The PDK used here is ASAP7 with modified .lib files: the timing, capacitance and power values were changed, while the .lef, .gds and wire RC files are unchanged. All results below are for the modified .lib, and differ from what the original PDK gives.

==> src/rtl/instruction_fetch.sv <==
// instruction_fetch: IF stage with IF/ID pipeline register.
// Generates the 12-bit byte PC and drives a synchronous-read instruction memory.
// A one-entry skid buffer keeps an in-flight memory response safe across stalls.
// Flushes on JAL redirects from decode and on branch/JALR redirects from execute.
// Optional feature: define IF_ECALL_HALT_EN to stop fetching when decode reports ECALL.
// Without it, ecall_id is ignored and halted is tied low.
module instruction_fetch #(
    parameter logic [11:0] RESET_PC  = 12'h000,
    parameter logic [31:0] NOP_INSTR = 32'h0000_0013
) (
    input  logic        clk,
    input  logic        rst_n,
    input  logic        stall,
    input  logic        redirect_id,
    input  logic [11:0] redirect_id_target,
    input  logic        redirect_ex,
    input  logic [11:0] redirect_ex_target,
    input  logic        ecall_id,
    output logic        imem_req,
    output logic [11:0] imem_addr,
    input  logic [31:0] imem_rdata,
    output logic        if_id_valid,
    output logic [11:0] if_id_pc,
    output logic [31:0] if_id_instr,
    output logic        halted
);

    // Next address to issue
    logic [11:0] pc_q, pc_d;
    // Tracks the request issued in the previous cycle (its data is on imem_rdata now)
    logic        resp_valid_q, resp_valid_d;
    logic [11:0] resp_pc_q, resp_pc_d;
    // Skid entry holding a response that arrived while IF/ID was stalled
    logic        skid_valid_q, skid_valid_d;
    logic [11:0] skid_pc_q, skid_pc_d;
    logic [31:0] skid_instr_q, skid_instr_d;
    // IF/ID pipeline register
    logic        ifid_valid_q, ifid_valid_d;
    logic [11:0] ifid_pc_q, ifid_pc_d;
    logic [31:0] ifid_instr_q, ifid_instr_d;
    // Fetch stopped on ECALL
    logic        halted_q, halted_d;

    logic        flush;
    logic [11:0] flush_target;
    logic        halt_entry;

`ifdef IF_ECALL_HALT_EN
    // Halt when decode holds a real ECALL and nothing of higher priority is acting
    assign halt_entry = ecall_id && ifid_valid_q && !stall && !redirect_ex;
    assign halted     = halted_q;
`else
    logic unused_ecall;
    assign unused_ecall = ecall_id;
    assign halt_entry   = 1'b0;
    assign halted       = 1'b0;
`endif

    // Memory request: nothing issued while stalled, halted or being redirected
    assign imem_req    = !stall && !halted_q && !redirect_ex && !redirect_id;
    assign imem_addr   = pc_q;

    assign if_id_valid = ifid_valid_q;
    assign if_id_pc    = ifid_pc_q;
    assign if_id_instr = ifid_instr_q;

    // Redirect select: execute wins over decode; decode redirects are dropped
    // while stalled or halted (halt exits only through execute or reset)
    always_comb begin
        flush        = redirect_ex || (redirect_id && !stall && !halted_q);
        flush_target = redirect_ex ? redirect_ex_target : redirect_id_target;
    end

    // Next-state logic in priority order: redirect > halted/halt entry > stall > normal
    always_comb begin
        pc_d         = pc_q;
        resp_valid_d = resp_valid_q;
        resp_pc_d    = resp_pc_q;
        skid_valid_d = skid_valid_q;
        skid_pc_d    = skid_pc_q;
        skid_instr_d = skid_instr_q;
        ifid_valid_d = ifid_valid_q;
        ifid_pc_d    = ifid_pc_q;
        ifid_instr_d = ifid_instr_q;
        halted_d     = halted_q;

        if (flush) begin
            pc_d         = flush_target;
            resp_valid_d = 1'b0;
            skid_valid_d = 1'b0;
            ifid_valid_d = 1'b0;
            ifid_pc_d    = '0;
            ifid_instr_d = NOP_INSTR;
            halted_d     = 1'b0;
        end else if (halted_q || halt_entry) begin
            // PC frozen; in-flight data dropped; decode sees bubbles
            halted_d     = 1'b1;
            resp_valid_d = 1'b0;
            skid_valid_d = 1'b0;
            ifid_valid_d = 1'b0;
            ifid_pc_d    = '0;
            ifid_instr_d = NOP_INSTR;
        end else if (stall) begin
            // IF/ID and PC hold; park the one response that is still arriving
            resp_valid_d = 1'b0;
            if (resp_valid_q && !skid_valid_q) begin
                skid_valid_d = 1'b1;
                skid_pc_d    = resp_pc_q;
                skid_instr_d = imem_rdata;
            end
        end else begin
            pc_d         = pc_q + 12'd4;
            resp_valid_d = 1'b1;
            resp_pc_d    = pc_q;
            if (skid_valid_q) begin
                skid_valid_d = 1'b0;
                ifid_valid_d = 1'b1;
                ifid_pc_d    = skid_pc_q;
                ifid_instr_d = skid_instr_q;
            end else if (resp_valid_q) begin
                ifid_valid_d = 1'b1;
                ifid_pc_d    = resp_pc_q;
                ifid_instr_d = imem_rdata;
            end else begin
                ifid_valid_d = 1'b0;
                ifid_pc_d    = '0;
                ifid_instr_d = NOP_INSTR;
            end
        end
    end

    // State registers with asynchronous active-low reset
    always_ff @(posedge clk or negedge rst_n) begin
        if (!rst_n) begin
            pc_q         <= RESET_PC;
            resp_valid_q <= 1'b0;
            resp_pc_q    <= '0;
            skid_valid_q <= 1'b0;
            skid_pc_q    <= '0;
            skid_instr_q <= '0;
            ifid_valid_q <= 1'b0;
            ifid_pc_q    <= '0;
            ifid_instr_q <= NOP_INSTR;
            halted_q     <= 1'b0;
        end else begin
            pc_q         <= pc_d;
            resp_valid_q <= resp_valid_d;
            resp_pc_q    <= resp_pc_d;
            skid_valid_q <= skid_valid_d;
            skid_pc_q    <= skid_pc_d;
            skid_instr_q <= skid_instr_d;
            ifid_valid_q <= ifid_valid_d;
            ifid_pc_q    <= ifid_pc_d;
            ifid_instr_q <= ifid_instr_d;
            halted_q     <= halted_d;
        end
    end

endmodule
==> config.mk <==
export PLATFORM = asap7
export DESIGN_NAME = instruction_fetch
export DESIGN_NICKNAME = d
export VERILOG_FILES = /design/src/rtl/instruction_fetch.sv
export SDC_FILE = /design/constraint.sdc
export NUM_CORES = 1
export LEC_CHECK = 0
export BUFFER_PORTS_ARGS = -buffer_cell BUFx4_ASAP7_75t_R
export CORE_UTILIZATION = 55
export CORNER = TC
export CTS_CLUSTER_SIZE = 8
export DETAILED_ROUTE_END_ITERATION = 6
export PLACE_DENSITY = 0.8
export SLEW_MARGIN = 20
export SYNTH_ARGS = -nofsm -noshare
export SYNTH_HDL_FRONTEND = slang
export SYNTH_SLANG_ARGS = --single-unit
export TC_NLDM_LIB_FILES = /design/modified/asap7sc7p5t_AO_RVT_TT_nldm_211120.lib /design/modified/asap7sc7p5t_INVBUF_RVT_TT_nldm_220122.lib /design/modified/asap7sc7p5t_OA_RVT_TT_nldm_211120.lib /design/modified/asap7sc7p5t_SIMPLE_RVT_TT_nldm_211120.lib /design/modified/asap7sc7p5t_SEQ_RVT_TT_nldm_220123.lib
==> constraint.sdc <==
# times in ps, capacitances in fF
create_clock -name clk -period 260 [get_ports clk]
set_clock_uncertainty 10 [all_clocks]
set_input_delay 0 -clock clk [delete_from_list [all_inputs] [get_ports clk]]
set_output_delay 0 -clock clk [all_outputs]
set_load 1 [all_outputs]
==> asap7_excerpts/config.mk <==
# Some lines of asap7/config.mk
# A value set with ?= is a default, which the design's own settings replace.
export DONT_USE_CELLS          = *x1p*_ASAP7* *xp*_ASAP7*
export DONT_USE_CELLS          += SDF* ICG*
export IO_PLACER_H             ?= M4
export IO_PLACER_V             ?= M5
export PLACE_DENSITY ?= 0.60
export MIN_ROUTING_LAYER       ?= M2
export MIN_CLK_ROUTING_LAYER   ?= M4
export MAX_ROUTING_LAYER       ?= M7
==> asap7_excerpts/tech.lef <==
# Some lines of asap7/lef/asap7_tech_1x_201209.lef
LAYER M2
  TYPE ROUTING ;
  DIRECTION HORIZONTAL ;
  WIDTH 0.018 ;
  PITCH 0.045 0.036 ;
END M2
LAYER M3
  TYPE ROUTING ;
  DIRECTION VERTICAL ;
  PITCH 0.036 ;
  WIDTH 0.018 ;
END M3
LAYER M4
  TYPE ROUTING ;
  DIRECTION HORIZONTAL ;
  PITCH 0.048 ;
  WIDTH 0.024 ;
END M4
LAYER M5
  TYPE ROUTING ;
  DIRECTION VERTICAL ;
  PITCH 0.048 ;
  WIDTH 0.024 ;
END M5
LAYER M6
  TYPE ROUTING ;
  DIRECTION HORIZONTAL ;
  PITCH 0.064 ;
  WIDTH 0.032 ;
END M6
LAYER M7
  TYPE ROUTING ;
  DIRECTION VERTICAL ;
  PITCH 0.064 ;
  WIDTH 0.032 ;
  TYPE ROUTING ;
  DIRECTION VERTICAL ;
END M7
# Some lines of asap7/lef/asap7sc7p5t_28_R_1x_220121a.lef
SITE asap7sc7p5t
  CLASS CORE ;
  SIZE 0.054 BY 0.270 ;
END asap7sc7p5t
==> asap7_excerpts/setRC.tcl <==
# Some lines of asap7/setRC.tcl
# kohm/um and fF/um, for estimates until the routed wires are extracted.
set_layer_rc -layer M2 -resistance 4.62311E-02 -capacitance 1.84542E-01
set_layer_rc -layer M3 -resistance 3.63251E-02 -capacitance 1.53955E-01
set_layer_rc -layer M4 -resistance 2.03083E-02 -capacitance 1.89434E-01
set_layer_rc -layer M5 -resistance 1.93005E-02 -capacitance 1.71593E-01
set_layer_rc -layer M6 -resistance 1.18619E-02 -capacitance 1.76146E-01
set_layer_rc -layer M7 -resistance 1.25311E-02 -capacitance 1.47030E-01
set_wire_rc -signal -resistance 3.23151E-02 -capacitance 1.73323E-01
set_wire_rc -clock -resistance 5.13971E-02 -capacitance 1.44549E-01
==> asap7_excerpts/modified/cells.lib <==
/* Modified .lib (not the original ASAP7 values) */
/* Excerpt of the modified library that the flow read. Cells: for some kinds of gate, the type with
   the most instances after synthesis (run 1). Some cells of the worst setup path after layout (run
   1) are included. Delay tables are given for some arcs of that path, cut to the rows and columns
   near its slews and loads. Of an arc's conditions, only those that set its delay on the path are
   kept. The other tables are samples, cut to their first index points. Units and nominal
   conditions, the same in each file, are given once. Other cells, attributes and tables are
   omitted. */
/* /design/modified/asap7sc7p5t_AO_RVT_TT_nldm_211120.lib (modified) */
library (asap7sc7p5t_AO_RVT_TT_nldm_211120) {
  delay_model : table_lookup;
  capacitive_load_unit (1,ff);
  leakage_power_unit : "1pW";
  time_unit : "1ps";
  voltage_unit : "1V";
  nom_voltage : 0.7;
  lu_table_template (delay_template_7x7_x1) {
    variable_1 : input_net_transition;
    variable_2 : total_output_net_capacitance;
  }
  power_lut_template (power_template_7x7_x1) {
    variable_1 : input_transition_time;
    variable_2 : total_output_net_capacitance;
  }
  cell (AO21x2_ASAP7_75t_R) {
    area : 0.10206;
    pin (Y) {
      direction : output;
      function : "(A1 * A2) + (B)";
      timing () {
        related_pin : "B";
        timing_sense : positive_unate;
        timing_type : combinational;
        when : "(!A1 * A2)";
        cell_fall (delay_template_7x7_x1) {
          index_1 ("20, 40");
          index_2 ("1.44, 2.88");
          values ( \
            "28.0218, 31.3884", \
            "32.7575, 36.0829" \
          );
        }
      }
    }
    pin (A1) {
      direction : input;
      capacitance : 0.522959;
    }
    pin (A2) {
      direction : input;
      capacitance : 0.537492;
    }
    pin (B) {
      direction : input;
      capacitance : 0.538099;
    }
  }
  cell (AO32x1_ASAP7_75t_R) {
    area : 0.11664;
    leakage_power () {
      value : 93.9689;
    }
    pin (Y) {
      direction : output;
      function : "(A1 * A2 * A3) + (B1 * B2)";
      internal_power () {
        related_pin : "B2";
        when : "(!A1 * !A2 * !A3 * B1)";
        rise_power (power_template_7x7_x1) {
          index_1 ("5, 10, 20");
          index_2 ("0.72, 1.44");
          values ( \
            "0.110952, 0.114976", \
            "0.108226, 0.112203", \
            "0.104043, 0.107014" \
          );
        }
      }
    }
    pin (A1) {
      direction : input;
      capacitance : 0.472255;
    }
    pin (A2) {
      direction : input;
      capacitance : 0.39186;
    }
    pin (A3) {
      direction : input;
      capacitance : 0.437407;
    }
    pin (B1) {
      direction : input;
      capacitance : 0.416468;
    }
    pin (B2) {
      direction : input;
      capacitance : 0.377065;
    }
  }
}
/* /design/modified/asap7sc7p5t_INVBUF_RVT_TT_nldm_220122.lib (modified) */
library (asap7sc7p5t_INVBUF_RVT_TT_nldm_211120) {
  lu_table_template (delay_template_7x7_x1) {
    variable_1 : input_net_transition;
    variable_2 : total_output_net_capacitance;
  }
  cell (BUFx2_ASAP7_75t_R) {
    area : 0.0729;
    leakage_power () {
      value : 105.048;
    }
    pin (Y) {
      direction : output;
      function : "A";
    }
    pin (A) {
      direction : input;
      capacitance : 0.566336;
    }
  }
  cell (BUFx8_ASAP7_75t_R) {
    area : 0.17496;
    pin (Y) {
      direction : output;
      function : "A";
      timing () {
        related_pin : "A";
        timing_sense : positive_unate;
        timing_type : combinational;
        cell_rise (delay_template_7x7_x1) {
          index_1 ("20, 40");
          index_2 ("23.04, 46.08");
          values ( \
            "29.6192, 38.9555", \
            "34.6288, 43.9705" \
          );
        }
      }
    }
    pin (A) {
      direction : input;
      capacitance : 0.903168;
    }
  }
  cell (INVx1_ASAP7_75t_R) {
    area : 0.04374;
    leakage_power () {
      value : 36.8343;
    }
    pin (Y) {
      direction : output;
      function : "!A";
    }
    pin (A) {
      direction : input;
      capacitance : 0.731515;
    }
  }
  cell (INVx2_ASAP7_75t_R) {
    area : 0.05832;
    pin (Y) {
      direction : output;
      function : "!A";
      timing () {
        related_pin : "A";
        timing_sense : negative_unate;
        timing_type : combinational;
        cell_rise (delay_template_7x7_x1) {
          index_1 ("20, 40, 80, 160");
          index_2 ("1.44, 2.88");
          values ( \
            "12.842, 17.1903", \
            "17.2479, 23.2969", \
            "23.2289, 31.6014", \
            "31.351, 42.9031" \
          );
        }
      }
    }
    pin (A) {
      direction : input;
      capacitance : 1.40752;
    }
  }
}
/* /design/modified/asap7sc7p5t_OA_RVT_TT_nldm_211120.lib (modified) */
library (asap7sc7p5t_OA_RVT_TT_nldm_211120) {
  lu_table_template (delay_template_7x7_x1) {
    variable_1 : input_net_transition;
    variable_2 : total_output_net_capacitance;
  }
  power_lut_template (power_template_7x7_x1) {
    variable_1 : input_transition_time;
    variable_2 : total_output_net_capacitance;
  }
  cell (OAI22x1_ASAP7_75t_R) {
    area : 0.1458;
    leakage_power () {
      value : 142.515;
    }
    pin (Y) {
      direction : output;
      function : "(!A1 * !A2) + (!B1 * !B2)";
      timing () {
        related_pin : "A1";
        timing_sense : negative_unate;
        timing_type : combinational;
        cell_rise (delay_template_7x7_x1) {
          index_1 ("5, 10, 20");
          index_2 ("0.72, 1.44");
          values ( \
            "10.2209, 13.1468", \
            "11.4539, 14.3886", \
            "13.7141, 16.9168" \
          );
        }
      }
      internal_power () {
        related_pin : "B2";
        when : "(!A1 * A2 * !B1)";
        rise_power (power_template_7x7_x1) {
          index_1 ("5, 10");
          index_2 ("0.72, 1.44");
          values ( \
            "0.344592, 0.345344", \
            "0.339137, 0.339269" \
          );
        }
      }
    }
    pin (A1) {
      direction : input;
      capacitance : 1.27362;
    }
    pin (A2) {
      direction : input;
      capacitance : 1.43776;
    }
    pin (B1) {
      direction : input;
      capacitance : 1.16471;
    }
    pin (B2) {
      direction : input;
      capacitance : 1.33493;
    }
  }
}
/* /design/modified/asap7sc7p5t_SIMPLE_RVT_TT_nldm_211120.lib (modified) */
library (asap7sc7p5t_SIMPLE_RVT_TT_nldm_211120) {
  lu_table_template (delay_template_7x7_x1) {
    variable_1 : input_net_transition;
    variable_2 : total_output_net_capacitance;
  }
  cell (AND2x2_ASAP7_75t_R) {
    area : 0.08748;
    leakage_power () {
      value : 83.8802;
    }
    pin (Y) {
      direction : output;
      function : "(A * B)";
    }
    pin (A) {
      direction : input;
      capacitance : 0.565491;
    }
    pin (B) {
      direction : input;
      capacitance : 0.615797;
    }
  }
  cell (AND4x1_ASAP7_75t_R) {
    area : 0.10206;
    pin (Y) {
      direction : output;
      function : "(A * B * C * D)";
      timing () {
        related_pin : "B";
        timing_sense : positive_unate;
        timing_type : combinational;
        cell_rise (delay_template_7x7_x1) {
          index_1 ("20, 40");
          index_2 ("0.72, 1.44, 2.88, 5.76");
          values ( \
            "36.5577, 41.4074, 49.5644, 63.9309", \
            "41.6934, 46.6002, 54.624, 69.0886" \
          );
        }
      }
    }
    pin (A) {
      direction : input;
      capacitance : 0.695705;
    }
    pin (B) {
      direction : input;
      capacitance : 0.64645;
    }
    pin (C) {
      direction : input;
      capacitance : 0.642686;
    }
    pin (D) {
      direction : input;
      capacitance : 0.664301;
    }
  }
  cell (NAND2x1_ASAP7_75t_R) {
    area : 0.08748;
    leakage_power () {
      value : 77.5502;
    }
    pin (Y) {
      direction : output;
      function : "(!A) + (!B)";
      timing () {
        related_pin : "A";
        timing_sense : negative_unate;
        timing_type : combinational;
        cell_rise (delay_template_7x7_x1) {
          index_1 ("5, 10, 20");
          index_2 ("0.72, 1.44, 2.88");
          values ( \
            "12.1412, 15.6093, 22.3737", \
            "14.1482, 17.7302, 24.472", \
            "18.4283, 21.9428, 28.7681" \
          );
        }
      }
    }
    pin (A) {
      direction : input;
      capacitance : 0.881263;
    }
    pin (B) {
      direction : input;
      capacitance : 0.881395;
    }
  }
  cell (NOR2x1_ASAP7_75t_R) {
    area : 0.08748;
    leakage_power () {
      value : 82.8834;
    }
    pin (Y) {
      direction : output;
      function : "(!A * !B)";
      timing () {
        related_pin : "B";
        timing_sense : negative_unate;
        timing_type : combinational;
        cell_fall (delay_template_7x7_x1) {
          index_1 ("20, 40, 80");
          index_2 ("0.72, 1.44");
          values ( \
            "12.2662, 15.5758", \
            "16.0422, 20.5531", \
            "21.1978, 27.2585" \
          );
        }
      }
    }
    pin (A) {
      direction : input;
      capacitance : 0.951292;
    }
    pin (B) {
      direction : input;
      capacitance : 0.966321;
    }
  }
  cell (OR3x1_ASAP7_75t_R) {
    area : 0.08748;
    leakage_power () {
      value : 55.3204;
    }
    pin (Y) {
      direction : output;
      function : "(A) + (B) + (C)";
      timing () {
        related_pin : "A";
        timing_sense : positive_unate;
        timing_type : combinational;
        cell_rise (delay_template_7x7_x1) {
          index_1 ("5, 10");
          index_2 ("0.72, 1.44");
          values ( \
            "11.442, 14.0739", \
            "12.8831, 15.51" \
          );
        }
      }
    }
    pin (A) {
      direction : input;
      capacitance : 0.703896;
    }
    pin (B) {
      direction : input;
      capacitance : 0.658144;
    }
    pin (C) {
      direction : input;
      capacitance : 0.658484;
    }
  }
  cell (TIEHIx1_ASAP7_75t_R) {
    area : 0.04374;
    leakage_power () {
      value : 0.569941;
    }
    pin (H) {
      direction : output;
      function : "1";
    }
  }
  cell (XNOR2x1_ASAP7_75t_R) {
    area : 0.17496;
    leakage_power () {
      value : 132.438;
    }
    pin (Y) {
      direction : output;
      function : "(A * B) + (!A * !B)";
      timing () {
        related_pin : "A";
        timing_sense : positive_unate;
        timing_type : combinational;
        when : "B";
        cell_rise (delay_template_7x7_x1) {
          index_1 ("5, 10");
          index_2 ("0.72, 1.44, 2.88");
          values ( \
            "20.3945, 22.6936, 26.3622", \
            "21.9134, 24.1114, 27.8643" \
          );
        }
      }
    }
    pin (A) {
      direction : input;
      capacitance : 1.91465;
    }
    pin (B) {
      direction : input;
      capacitance : 1.9106;
    }
  }
}
/* /design/modified/asap7sc7p5t_SEQ_RVT_TT_nldm_220123.lib (modified) */
library (asap7sc7p5t_SEQ_RVT_TT_nldm_220123) {
  lu_table_template (delay_template_7x7) {
    variable_1 : input_net_transition;
    variable_2 : total_output_net_capacitance;
  }
  power_lut_template (passive_power_template_7x1) {
    variable_1 : input_transition_time;
  }
  cell (DFFASRHQNx1_ASAP7_75t_R) {
    area : 0.37908;
    leakage_power () {
      value : 164.476;
    }
    pin (QN) {
      direction : output;
      function : "IQN";
      timing () {
        related_pin : "CLK";
        timing_sense : non_unate;
        timing_type : rising_edge;
        cell_fall (delay_template_7x7) {
          index_1 ("10, 20");
          index_2 ("1.44, 2.88, 5.76");
          values ( \
            "66.4423, 76.5294, 91.4357", \
            "70.1708, 80.2599, 95.1688" \
          );
        }
      }
    }
    pin (CLK) {
      direction : input;
      capacitance : 0.527705;
      internal_power () {
        when : "(!D * !RESETN * !SETN * !QN)";
        rise_power (passive_power_template_7x1) {
          index_1 ("5, 10");
          values ( \
            "0.267014, 0.264108" \
          );
        }
      }
    }
    pin (D) {
      direction : input;
      capacitance : 0.640314;
    }
    pin (RESETN) {
      direction : input;
      capacitance : 0.843361;
    }
    pin (SETN) {
      direction : input;
      capacitance : 1.23057;
    }
    ff (IQN,IQNN) {
      clear : "!SETN";
      clocked_on : "CLK";
      next_state : "!D";
      preset : "!RESETN";
    }
  }
}
(results with the modified .lib)
Cells and area after synthesis (run 1), for the excerpt's cell types
{"cell_type": "DFFASRHQNx1", "n": 115, "area_um2": 43.594}
{"cell_type": "INVx1", "n": 92, "area_um2": 4.024}
{"cell_type": "BUFx2", "n": 65, "area_um2": 4.738}
{"cell_type": "AO32x1", "n": 42, "area_um2": 4.899}
{"cell_type": "OAI22x1", "n": 40, "area_um2": 5.832}
{"cell_type": "NOR2x1", "n": 33, "area_um2": 2.887}
{"cell_type": "NAND2x1", "n": 22, "area_um2": 1.925}
{"cell_type": "AND2x2", "n": 14, "area_um2": 1.225}
{"cell_type": "AO21x2", "n": 10, "area_um2": 1.021}
{"cell_type": "OR3x1", "n": 9, "area_um2": 0.787}
{"cell_type": "INVx2", "n": 3, "area_um2": 0.175}
{"cell_type": "XNOR2x1", "n": 1, "area_um2": 0.175}
{"cell_type": "AND4x1", "n": 1, "area_um2": 0.102}
{"cell_type": "TIEHIx1", "n": 1, "area_um2": 0.044}
{"cell_type": "types not in the excerpt (24)", "n": 132, "area_um2": 14.303}
{"cell_type": "all cells", "n": 580, "area_um2": 85.730}

Worst setup path after layout (run 1), arc by arc
Loads are pin plus wire capacitance. Wire resistance can move a delay away from a plain table lookup.
{"block": "layout_launch", "kind": "reg2reg", "launch_clk_at_ps": 62.2}
{"cell_type": "DFFASRHQNx1", "arc": "CLK->QN", "edges": "rise->fall", "input_wire_delay_ps": 0.0, "in_slew_ps": 10.0, "load_cap_fF": 3.14, "cell_delay_ps": 77.8}
{"cell_type": "INVx2", "arc": "A->Y", "edges": "fall->rise", "input_wire_delay_ps": 0.3, "in_slew_ps": 44.9, "load_cap_fF": 2.35, "cell_delay_ps": 21.9}
{"cell_type": "AND4x1", "arc": "B->Y", "edges": "rise->rise", "input_wire_delay_ps": 0.1, "in_slew_ps": 25.4, "load_cap_fF": 1.65, "cell_delay_ps": 44.0}
{"cell_type": "BUFx8", "arc": "A->Y", "edges": "rise->rise", "input_wire_delay_ps": 0.1, "in_slew_ps": 27.7, "load_cap_fF": 42.88, "cell_delay_ps": 31.9}
{"cell_type": "NOR2x1", "arc": "B->Y", "edges": "rise->fall", "input_wire_delay_ps": 17.3, "in_slew_ps": 69.9, "load_cap_fF": 0.72, "cell_delay_ps": 19.9}
{"cell_type": "AO21x2", "arc": "B->Y", "edges": "fall->fall", "input_wire_delay_ps": 0.1, "in_slew_ps": 20.6, "load_cap_fF": 0.74, "cell_delay_ps": 26.5}
{"block": "layout_capture", "t_arrival_ps": 302.0, "t_required_ps": 303.6, "setup_slack_ps": 1.6}

(results with the modified .lib)
==> results of run 1 <==
critical path, stage by stage, from the launching register on:
cell         delay, ps
DFFASRHQNx1         78
INVx2               22
AND4x1              44
BUFx8               32
NOR2x1              20
AO21x2              27
flip-flops by register name (all words and copies together) (netlist names):
name,cells
resp_valid_q,1
skid_pc_q,12
if_id_valid,1
skid_instr_q,32
imem_addr,12
if_id_instr,32
resp_pc_q,12
skid_valid_q,1
if_id_pc,12
final cells by class:
class	instances	share of cell area [%]
Sequential cell	115	36.1
Multi-Input combinational cell	283	25.3
Timing Repair Buffer	357	25.0
Tie cell	116	4.20
Inverter	96	3.55
Clock buffer	25	3.42
Tap cell	90	2.17
Clock inverter	5	0.266
metal layers:
layer,global-route usage [%],part of all wire (%)
M2,26.1,30
M3,25.3,52
M4,3.66,13
M5,4.18,4.3
M6,0,0
M7,0,0
synthesized netlist by cell type:
| cell type | instances |
|---|---|
| XNOR2x2 | 1 |
| AND3x1 | 4 |
| AOI21x1 | 14 |
| BUFx3 | 10 |
| TIEHIx1 | 1 |
| AO21x1 | 36 |
| INVx1 | 92 |
| AOI221x1 | 1 |
| AND4x1 | 1 |
| OA21x2 | 19 |
| OA211x2 | 12 |
| OAI22x1 | 40 |
| OR5x1 | 2 |
| BUFx6f | 5 |
| OR2x2 | 6 |
| AO32x1 | 42 |
| AND3x2 | 1 |
| TIELOx1 | 1 |
| BUFx4 | 1 |
| BUFx2 | 65 |
| INVx2 | 3 |
| OR3x1 | 9 |
| AO33x2 | 1 |
| XOR2x2 | 1 |
| XNOR2x1 | 1 |
| OA22x2 | 1 |
| INVx4 | 1 |
| OAI21x1 | 4 |
| NAND2x2 | 1 |
| AO22x1 | 1 |
| BUFx12f | 3 |
| NAND2x1 | 22 |
| AO221x1 | 4 |
| AO21x2 | 10 |
| AND2x2 | 14 |
| OR4x1 | 2 |
| NOR2x1 | 33 |
| DFFASRHQNx1 | 115 |
layout by cell type, fill, tap and decap left out, drive strengths merged, types with 2 or more instances in the layout:
master	instances
OA21	19
TIEHI	115
OAI21	4
XNOR2	2
AO21	46
NAND2	23
DFFASRHQN	115
AND2	14
OR5	2
OR3	9
AO221	4
OR2	6
OR4	2
AO32	42
OA211	12
INV	101
AND3	5
BUF	382
OAI22	40
NOR2	33
AOI21	14
logic make-up after synthesis:
kind of cell | count (synthesis)
compound gates | 185
xor+xnor | 3
buf+inv | 180
flops | 115
other cells | 2
simple gates | 95
power breakdown:
part           internal, mW  switching (mW)  leakage, nW
sequential            0.498          0.0740         11.0
combinational         0.186           0.144         51.5
clock                 0.315           0.226         4.72
how the worst max path moves through the flow:
stage                            end  cells after the start          from
global route         skid_instr_q[1]                      5  resp_valid_q
detailed placement  skid_instr_q[24]                      5  resp_valid_q
global placement     skid_instr_q[1]                      5  resp_valid_q
floorplan               imem_addr[9]                      4  imem_addr[2]
CTS                 skid_instr_q[24]                      5  resp_valid_q
finish               skid_instr_q[0]                      5  resp_valid_q
per-stage QoR:
stage | hold WS [ps] | worst slack, ps | instances | util, % | cell area (um2)
2_1_floorplan | -39.6 | 10.6 | 694 | - | 90.7
3_3_place_gp | 7.21 | 7.98 | 839 | 66.5 | 100
3_5_place_dp | 6.18 | 4.48 | 839 | 66.5 | 100
4_1_cts | -47.0 | 1.76 | 1045 | 77.9 | 118
5_1_grt | 0.324 | 1.25 | 1087 | 80.0 | 121
6_report | -0.983 | 1.65 | 1087 | 80.0 | 121
what timing repair did:
| action | CTS | global route |
|---|---|---|
| hold endpoints to repair | 216 | 22 |
| setup endpoints to repair | 0 | 43 |
| gates resized for setup | 0 | 2 |
| setup buffers | 0 | 2 |
| hold buffers | 176 | 40 |
==> reports/qor.csv, run 1 <==
stage;metric;value;unit
detailed_routing;M4 Wirelength;266;um
logic_synthesis;Compound-Gate Fraction of Synth Area;25.1;%
logic_synthesis;synth top area cells;DFFASRHQNx1 51%, OAI22x1 6.8%, AO32x1 5.7%, BUFx2 5.5%, INVx1 4.7%;
floorplanning;CORE AREA;151;um2
pwr;Max IR drop VDD;4280;uV
global_routing;total track usage;12.1;%
setup_path;crit start category;register;
timing;fin crit period;258;ps
timing;fmax;3870;MHz
detailed_routing;DRT M2 WL;631;um
clock_tree;H-Tree Depth;4;
logic_synthesis;Adder-Cell Fraction of Synth Area;0;%
global_routing;largest net degree at the start of global routing;54;
setup_path;Reg2Reg Setup Slack;2;ps
logic_synthesis;Syn Area/Cell;0.148;um2
logic_synthesis;Seq/Total Area, Yosys;50.9;%
global_routing;vias in the first global route;6763;
detailed_routing;DR pass1 iterations;4;
floorplanning;die area;210;um2
timing;Final Hold Fails;1;
placement;buffers added on ports;118;
layout;layout filler cell count;619;
status;status;finished with violations;
clock_tree;CTS tree;done;
layout;area of the multi-input gates;30.5;um2
logic_synthesis;YS warnings;1;
floorplanning;Top Ports;121;
status;violated checks;hold timing;
timing;Final Max Tran Viols;0;
layout;nets;1048;
layout;sequential cell area;43.6;um2
logic_synthesis;Synth cell types;38;
layout;antenna diode count;0;
pwr;P_leak;67.3;nW
placement;Post-DP HPWL;1240;um
floorplanning;Die Span Y;14.5;um
logic_synthesis;largest family of logic cells by synthesized area;compound AO/OA/AOI/OAI gates;
clock_tree;CTS Sinks;115;
detailed_routing;Final ANT Viol Nets;0;
detailed_routing;average wire per standard cell;1.90;um
setup_path;CP required;304;ps
pwr;final total power;1.44;mW
global_routing;first-pass GRT wire length;3290;um
pwr;power per cell area;12000;nW/um2
detailed_routing;# DRC;0;
detailed_routing;M3 wire length;1080;um
setup_path;reg2reg path depth;5;
logic_synthesis;synthesized area;85.7;um2
floorplanning;starting density of the core;56.8;%
min_path;worst hold path type;input pin to async pin;
timing;TNS Setup;0;ps
setup_path;WS Path Type;register to register;
logic_synthesis;xor/xnor share of the synthesized area;0.578;%
floorplanning;Rows;45;
placement;gpl congestion;0.557;
layout;proportion of layout cells with a drive suffix above 1;45.9;%
timing;worst-margin pin slew;225;ps
setup_path;Worst Setup End Kind;register;
timing;final setup vio count;0;
setup_path;worst reg2reg endpoint;skid_instr_q[0];
logic_synthesis;area leader, netlist;DFFASRHQNx1;
clock_tree;Worst-Skew Late Latency;63;ps
logic_synthesis;Post-Syn Instances;580;
timing;RSZ-0062 raised after global routing;no;
detailed_routing;vias per std cell;6.66;
logic_synthesis;top-area cell type share of the netlist area;50.9;%
global_routing;gr ovfl total;0;
timing;Tcrit/Tclk final;99.4;%
layout;area delta synth->final;40.8;%
detailed_routing;wirelength, routed;2070;um
detailed_routing;routed via count;7234;
detailed_routing;DRC marker count from the first detailed-route iteration;198;
setup_path;CP max FO;48;
clock_tree;clk slew on worst S/H paths;11;ps
clock_tree;CTS Buf Count;17;
timing;normalized max-slew margin;29.6;%
clock_tree;root buf cell;BUFx4;
setup_path;R2R Path Start;resp_valid_q;
run;max_cap viols;0;
logic_synthesis;#FFs+latches synth;115;
clock_tree;CTS Buffer Depth;2;
timing;hold slack;-0.983;ps
floorplanning;die width;14.5;um
setup_path;worst path arrival time;302;ps
logic_synthesis;Simple-Gate Fraction of Synth Area;9.90;%
Power figures use the tool's default switching activity.
==> run 2, diff against run 1 <==
Settings changed: CELL_PAD_IN_SITES_DETAIL_PLACEMENT from default to 0, CELL_PAD_IN_SITES_GLOBAL_PLACEMENT from default to 2, CORE_UTILIZATION 55 to 38, PLACE_DENSITY 0.8 to default, PLACE_DENSITY_LB_ADDON from default to 0.1.
(results with the modified .lib)
==> reports/qor.csv, run 2 (synthesis results as in run 1) <==
stage;metric;value;unit;change
status;status;complete, no violations;;
detailed_routing;average wire per standard cell;1.87;um;-1.7%
setup_path;reg2reg path depth;5;;unchanged
detailed_routing;# DRC;0;;unchanged
clock_tree;H-Tree Depth;4;;unchanged
detailed_routing;wirelength, routed;2100;um;+1.7%
floorplanning;starting density of the core;38.6;%;-18 points
layout;area of the multi-input gates;30.5;um2;unchanged
clock_tree;Resized Gates After CTS;0;;unchanged
detailed_routing;DRC marker count from the first detailed-route iteration;158;;-20%
detailed_routing;Final ANT Viol Nets;0;;unchanged
layout;sequential cell area;43.6;um2;unchanged
setup_path;CP Buf/Inv Count;2;;unchanged
setup_path;CP required;304;ps;about the same
layout;proportion of layout cells with a drive suffix above 1;46.9;%;+0.96 points
setup_path;CP max FO;74;;+54%
min_path;hold wc startpoint;redirect_ex_target[6];;
detailed_routing;routed via count;6974;;-3.6%
setup_path;Top delay family on crit path;flip-flops;;
timing;normalized max-slew margin;70.3;%;+41 points
floorplanning;Rows;55;;+22%
floorplanning;die area;290;um2;+38%
pwr;Switching Power;460;uW;+3.6%
timing;final setup vio count;0;;unchanged
pwr;Logic pwr share;22.9;%;about the same
floorplanning;die width;17.0;um;+18%
pwr;clock share of power;38.0;%;+0.5 points
timing;Final Hold Fails;0;;-1
pwr;Sw Share;31.5;%;+0.81 points
layout;area delta synth->final;43.7;%;
pwr;Int Pwr;997;uW;-0.27%
setup_path;crit start category;register;;
clock_tree;clk slew on worst S/H paths;11;ps;about the same
timing;fmax;3970;MHz;+2.7%
setup_path;WS Path Type;register to register;;
placement;gpl congestion;0.524;;-5.9%
pwr;power per cell area;11800;nW/um2;-1.1%
placement;Post-DP HPWL;1320;um;+6.8%
timing;Tcrit/Tclk final;96.8;%;-2.6 points
min_path;Hold Crit Depth;7;;
run;max_cap viols;0;;unchanged
clock_tree;CTS Sinks;115;;unchanged
clock_tree;CTS Buffer Depth;2;;unchanged
setup_path;Critical Path Max Stage Delay;71;ps;-6 ps
layout;Finished Cell Area;123;um2;+2.0%
timing;Final Max Tran Viols;0;;unchanged
floorplanning;Top Ports;121;;unchanged
layout;antenna diode count;0;;unchanged
floorplanning;CORE AREA;222;um2;+47%
setup_path;Reg2Reg Setup Slack;8;ps;+7 ps
global_routing;first-pass GRT wire length;3270;um;-0.49%
pwr;P_leak;69.6;nW;+3.5%
min_path;Hold Path Sink;imem_addr[6];;
clock_tree;CTS tree;done;;
timing;fin crit period;252;ps;-6.78 ps
pwr;Max IR drop VDD;5270;uV;+23%
timing;worst-margin pin slew;95.0;ps;-130 ps
setup_path;worst path arrival time;296;ps;-6 ps
global_routing;largest net degree at the start of global routing;75;;+39%
layout;most common cell after layout, fill and taps aside;BUFx2;;
global_routing;vias in the first global route;6699;;-0.95%
placement;buffers added on ports;118;;unchanged
floorplanning;Die Span Y;17.0;um;+18%
min_path;worst hold path type;input pin to register;;
setup_path;Max stage delay cell, worst path;DFFASRHQNx1;;
setup_path;crit-path cells;INVx2 -> AND4x1 -> BUFx24 -> NOR2x1 -> AO21x2;;
layout;most frequent cells in the layout;229 x BUFx2, 119 x BUFx4, 115 x DFFASRHQNx1, 115 x TIEHIx1, 92 x INVx1;;
setup_path;worst reg2reg endpoint;skid_instr_q[28];;
global_routing;gr ovfl total;0;;unchanged
clock_tree;CTS Buf Count;17;;unchanged
timing;RSZ-0062 raised after global routing;no;;
layout;nets;1064;;+1.5%
placement;placed inst area;101;um2;+1.2%
layout;layout filler cell count;1230;;+99%
setup_path;R2R Path Start;resp_valid_q;;
setup_path;Worst Setup End Kind;register;;
detailed_routing;vias per std cell;6.20;;-6.9%
clock_tree;root buf cell;BUFx4;;
pwr;Reg power frac;39.0;%;-0.7 points
global_routing;total track usage;8.85;%;-3.2 points
clock_tree;Worst-Skew Late Latency;64;ps;about the same
timing;TNS Setup;0;ps;unchanged
timing;hold slack;1.84;ps;+2.83 ps
detailed_routing;DR pass1 iterations;4;;unchanged
## run 2: cell types whose count changed in the layout (fill, tap and decap cells not counted), moves of 2 or more
cell | before | now
BUFx2 | 220 | 229
BUFx3 | 19 | 23
BUFx4f | 4 | 2
INVx2 | 6 | 8
INVx4 | 1 | 4
## run 2: area by class of cell
cell class	count	share of cell area, %
Clock buffer	22	3.10
Clock inverter	10	0.568
Inverter	96	3.48
Multi-Input combinational cell	283	24.8
Sequential cell	115	35.4
Tap cell	110	2.60
Tie cell	116	4.12
Timing Repair Buffer	373	26.0
## run 2: worst max-delay path by stage
stage / from / to / slack [ps] / depth (start not counted)
final: resp_valid_q / skid_instr_q[28] / 8 / 5
after CTS: skid_valid_q / skid_instr_q[13] / 7 / 5
after detailed placement: resp_valid_q / skid_instr_q[24] / 13 / 5
after global routing: resp_valid_q / skid_instr_q[28] / 2 / 5
after global placement: resp_valid_q / skid_instr_q[29] / 14 / 5
after floorplan: imem_addr[2] / imem_addr[9] / 11 / 4
## run 2: worst min-delay path, stage by stage
cell and delay, ps:
BUFx2 11, BUFx2 13, BUFx4 18, BUFx2 14, INVx1 7, BUFx2 13, AOI221x1 13
## run 2: repair_timing
action | 4_1_cts | 5_1_grt
setup buffers | 0 | 2
setup endpoints to repair | 0 | 5
endpoints found under the hold margin | 177 | 36
hold buffers | 180 | 46
## run 2: power groups by stage
stage | Combinational, mW | Clock [mW] | Sequential [mW]
3_5_place_dp | 0.269 | 0 | 0.576
6_report | 0.334 | 0.554 | 0.569
3_3_place_gp | 0.266 | 0 | 0.574
5_1_grt | 0.351 | 0.577 | 0.573
2_1_floorplan | 0.195 | 0 | 0.570
4_1_cts | 0.318 | 0.560 | 0.569
## run 2: routing by layer
metal / vias to the layer above / global-route usage, % / routed length, um
M1: 2658 / - / -
M2: 3922 / 19.7 / 820
M3: 327 / 18.7 / 1090
M4: 67 / 2.71 / 145
M5: 0 / 2.00 / 50
M6: 0 / 0 / 0
M7: - / 0 / 0
## run 2: per-stage QoR
stage	std cells	power, mW	utilization [%]	setup WS [ps]
after floorplan	694	0.765	-	10.6
after global placement	863	0.841	45.7	14.4
after detailed placement	863	0.844	45.7	13.4
after CTS	1075	1.45	53.6	6.71
after global routing	1125	1.50	55.5	2.32
final	1125	1.46	55.5	8.42
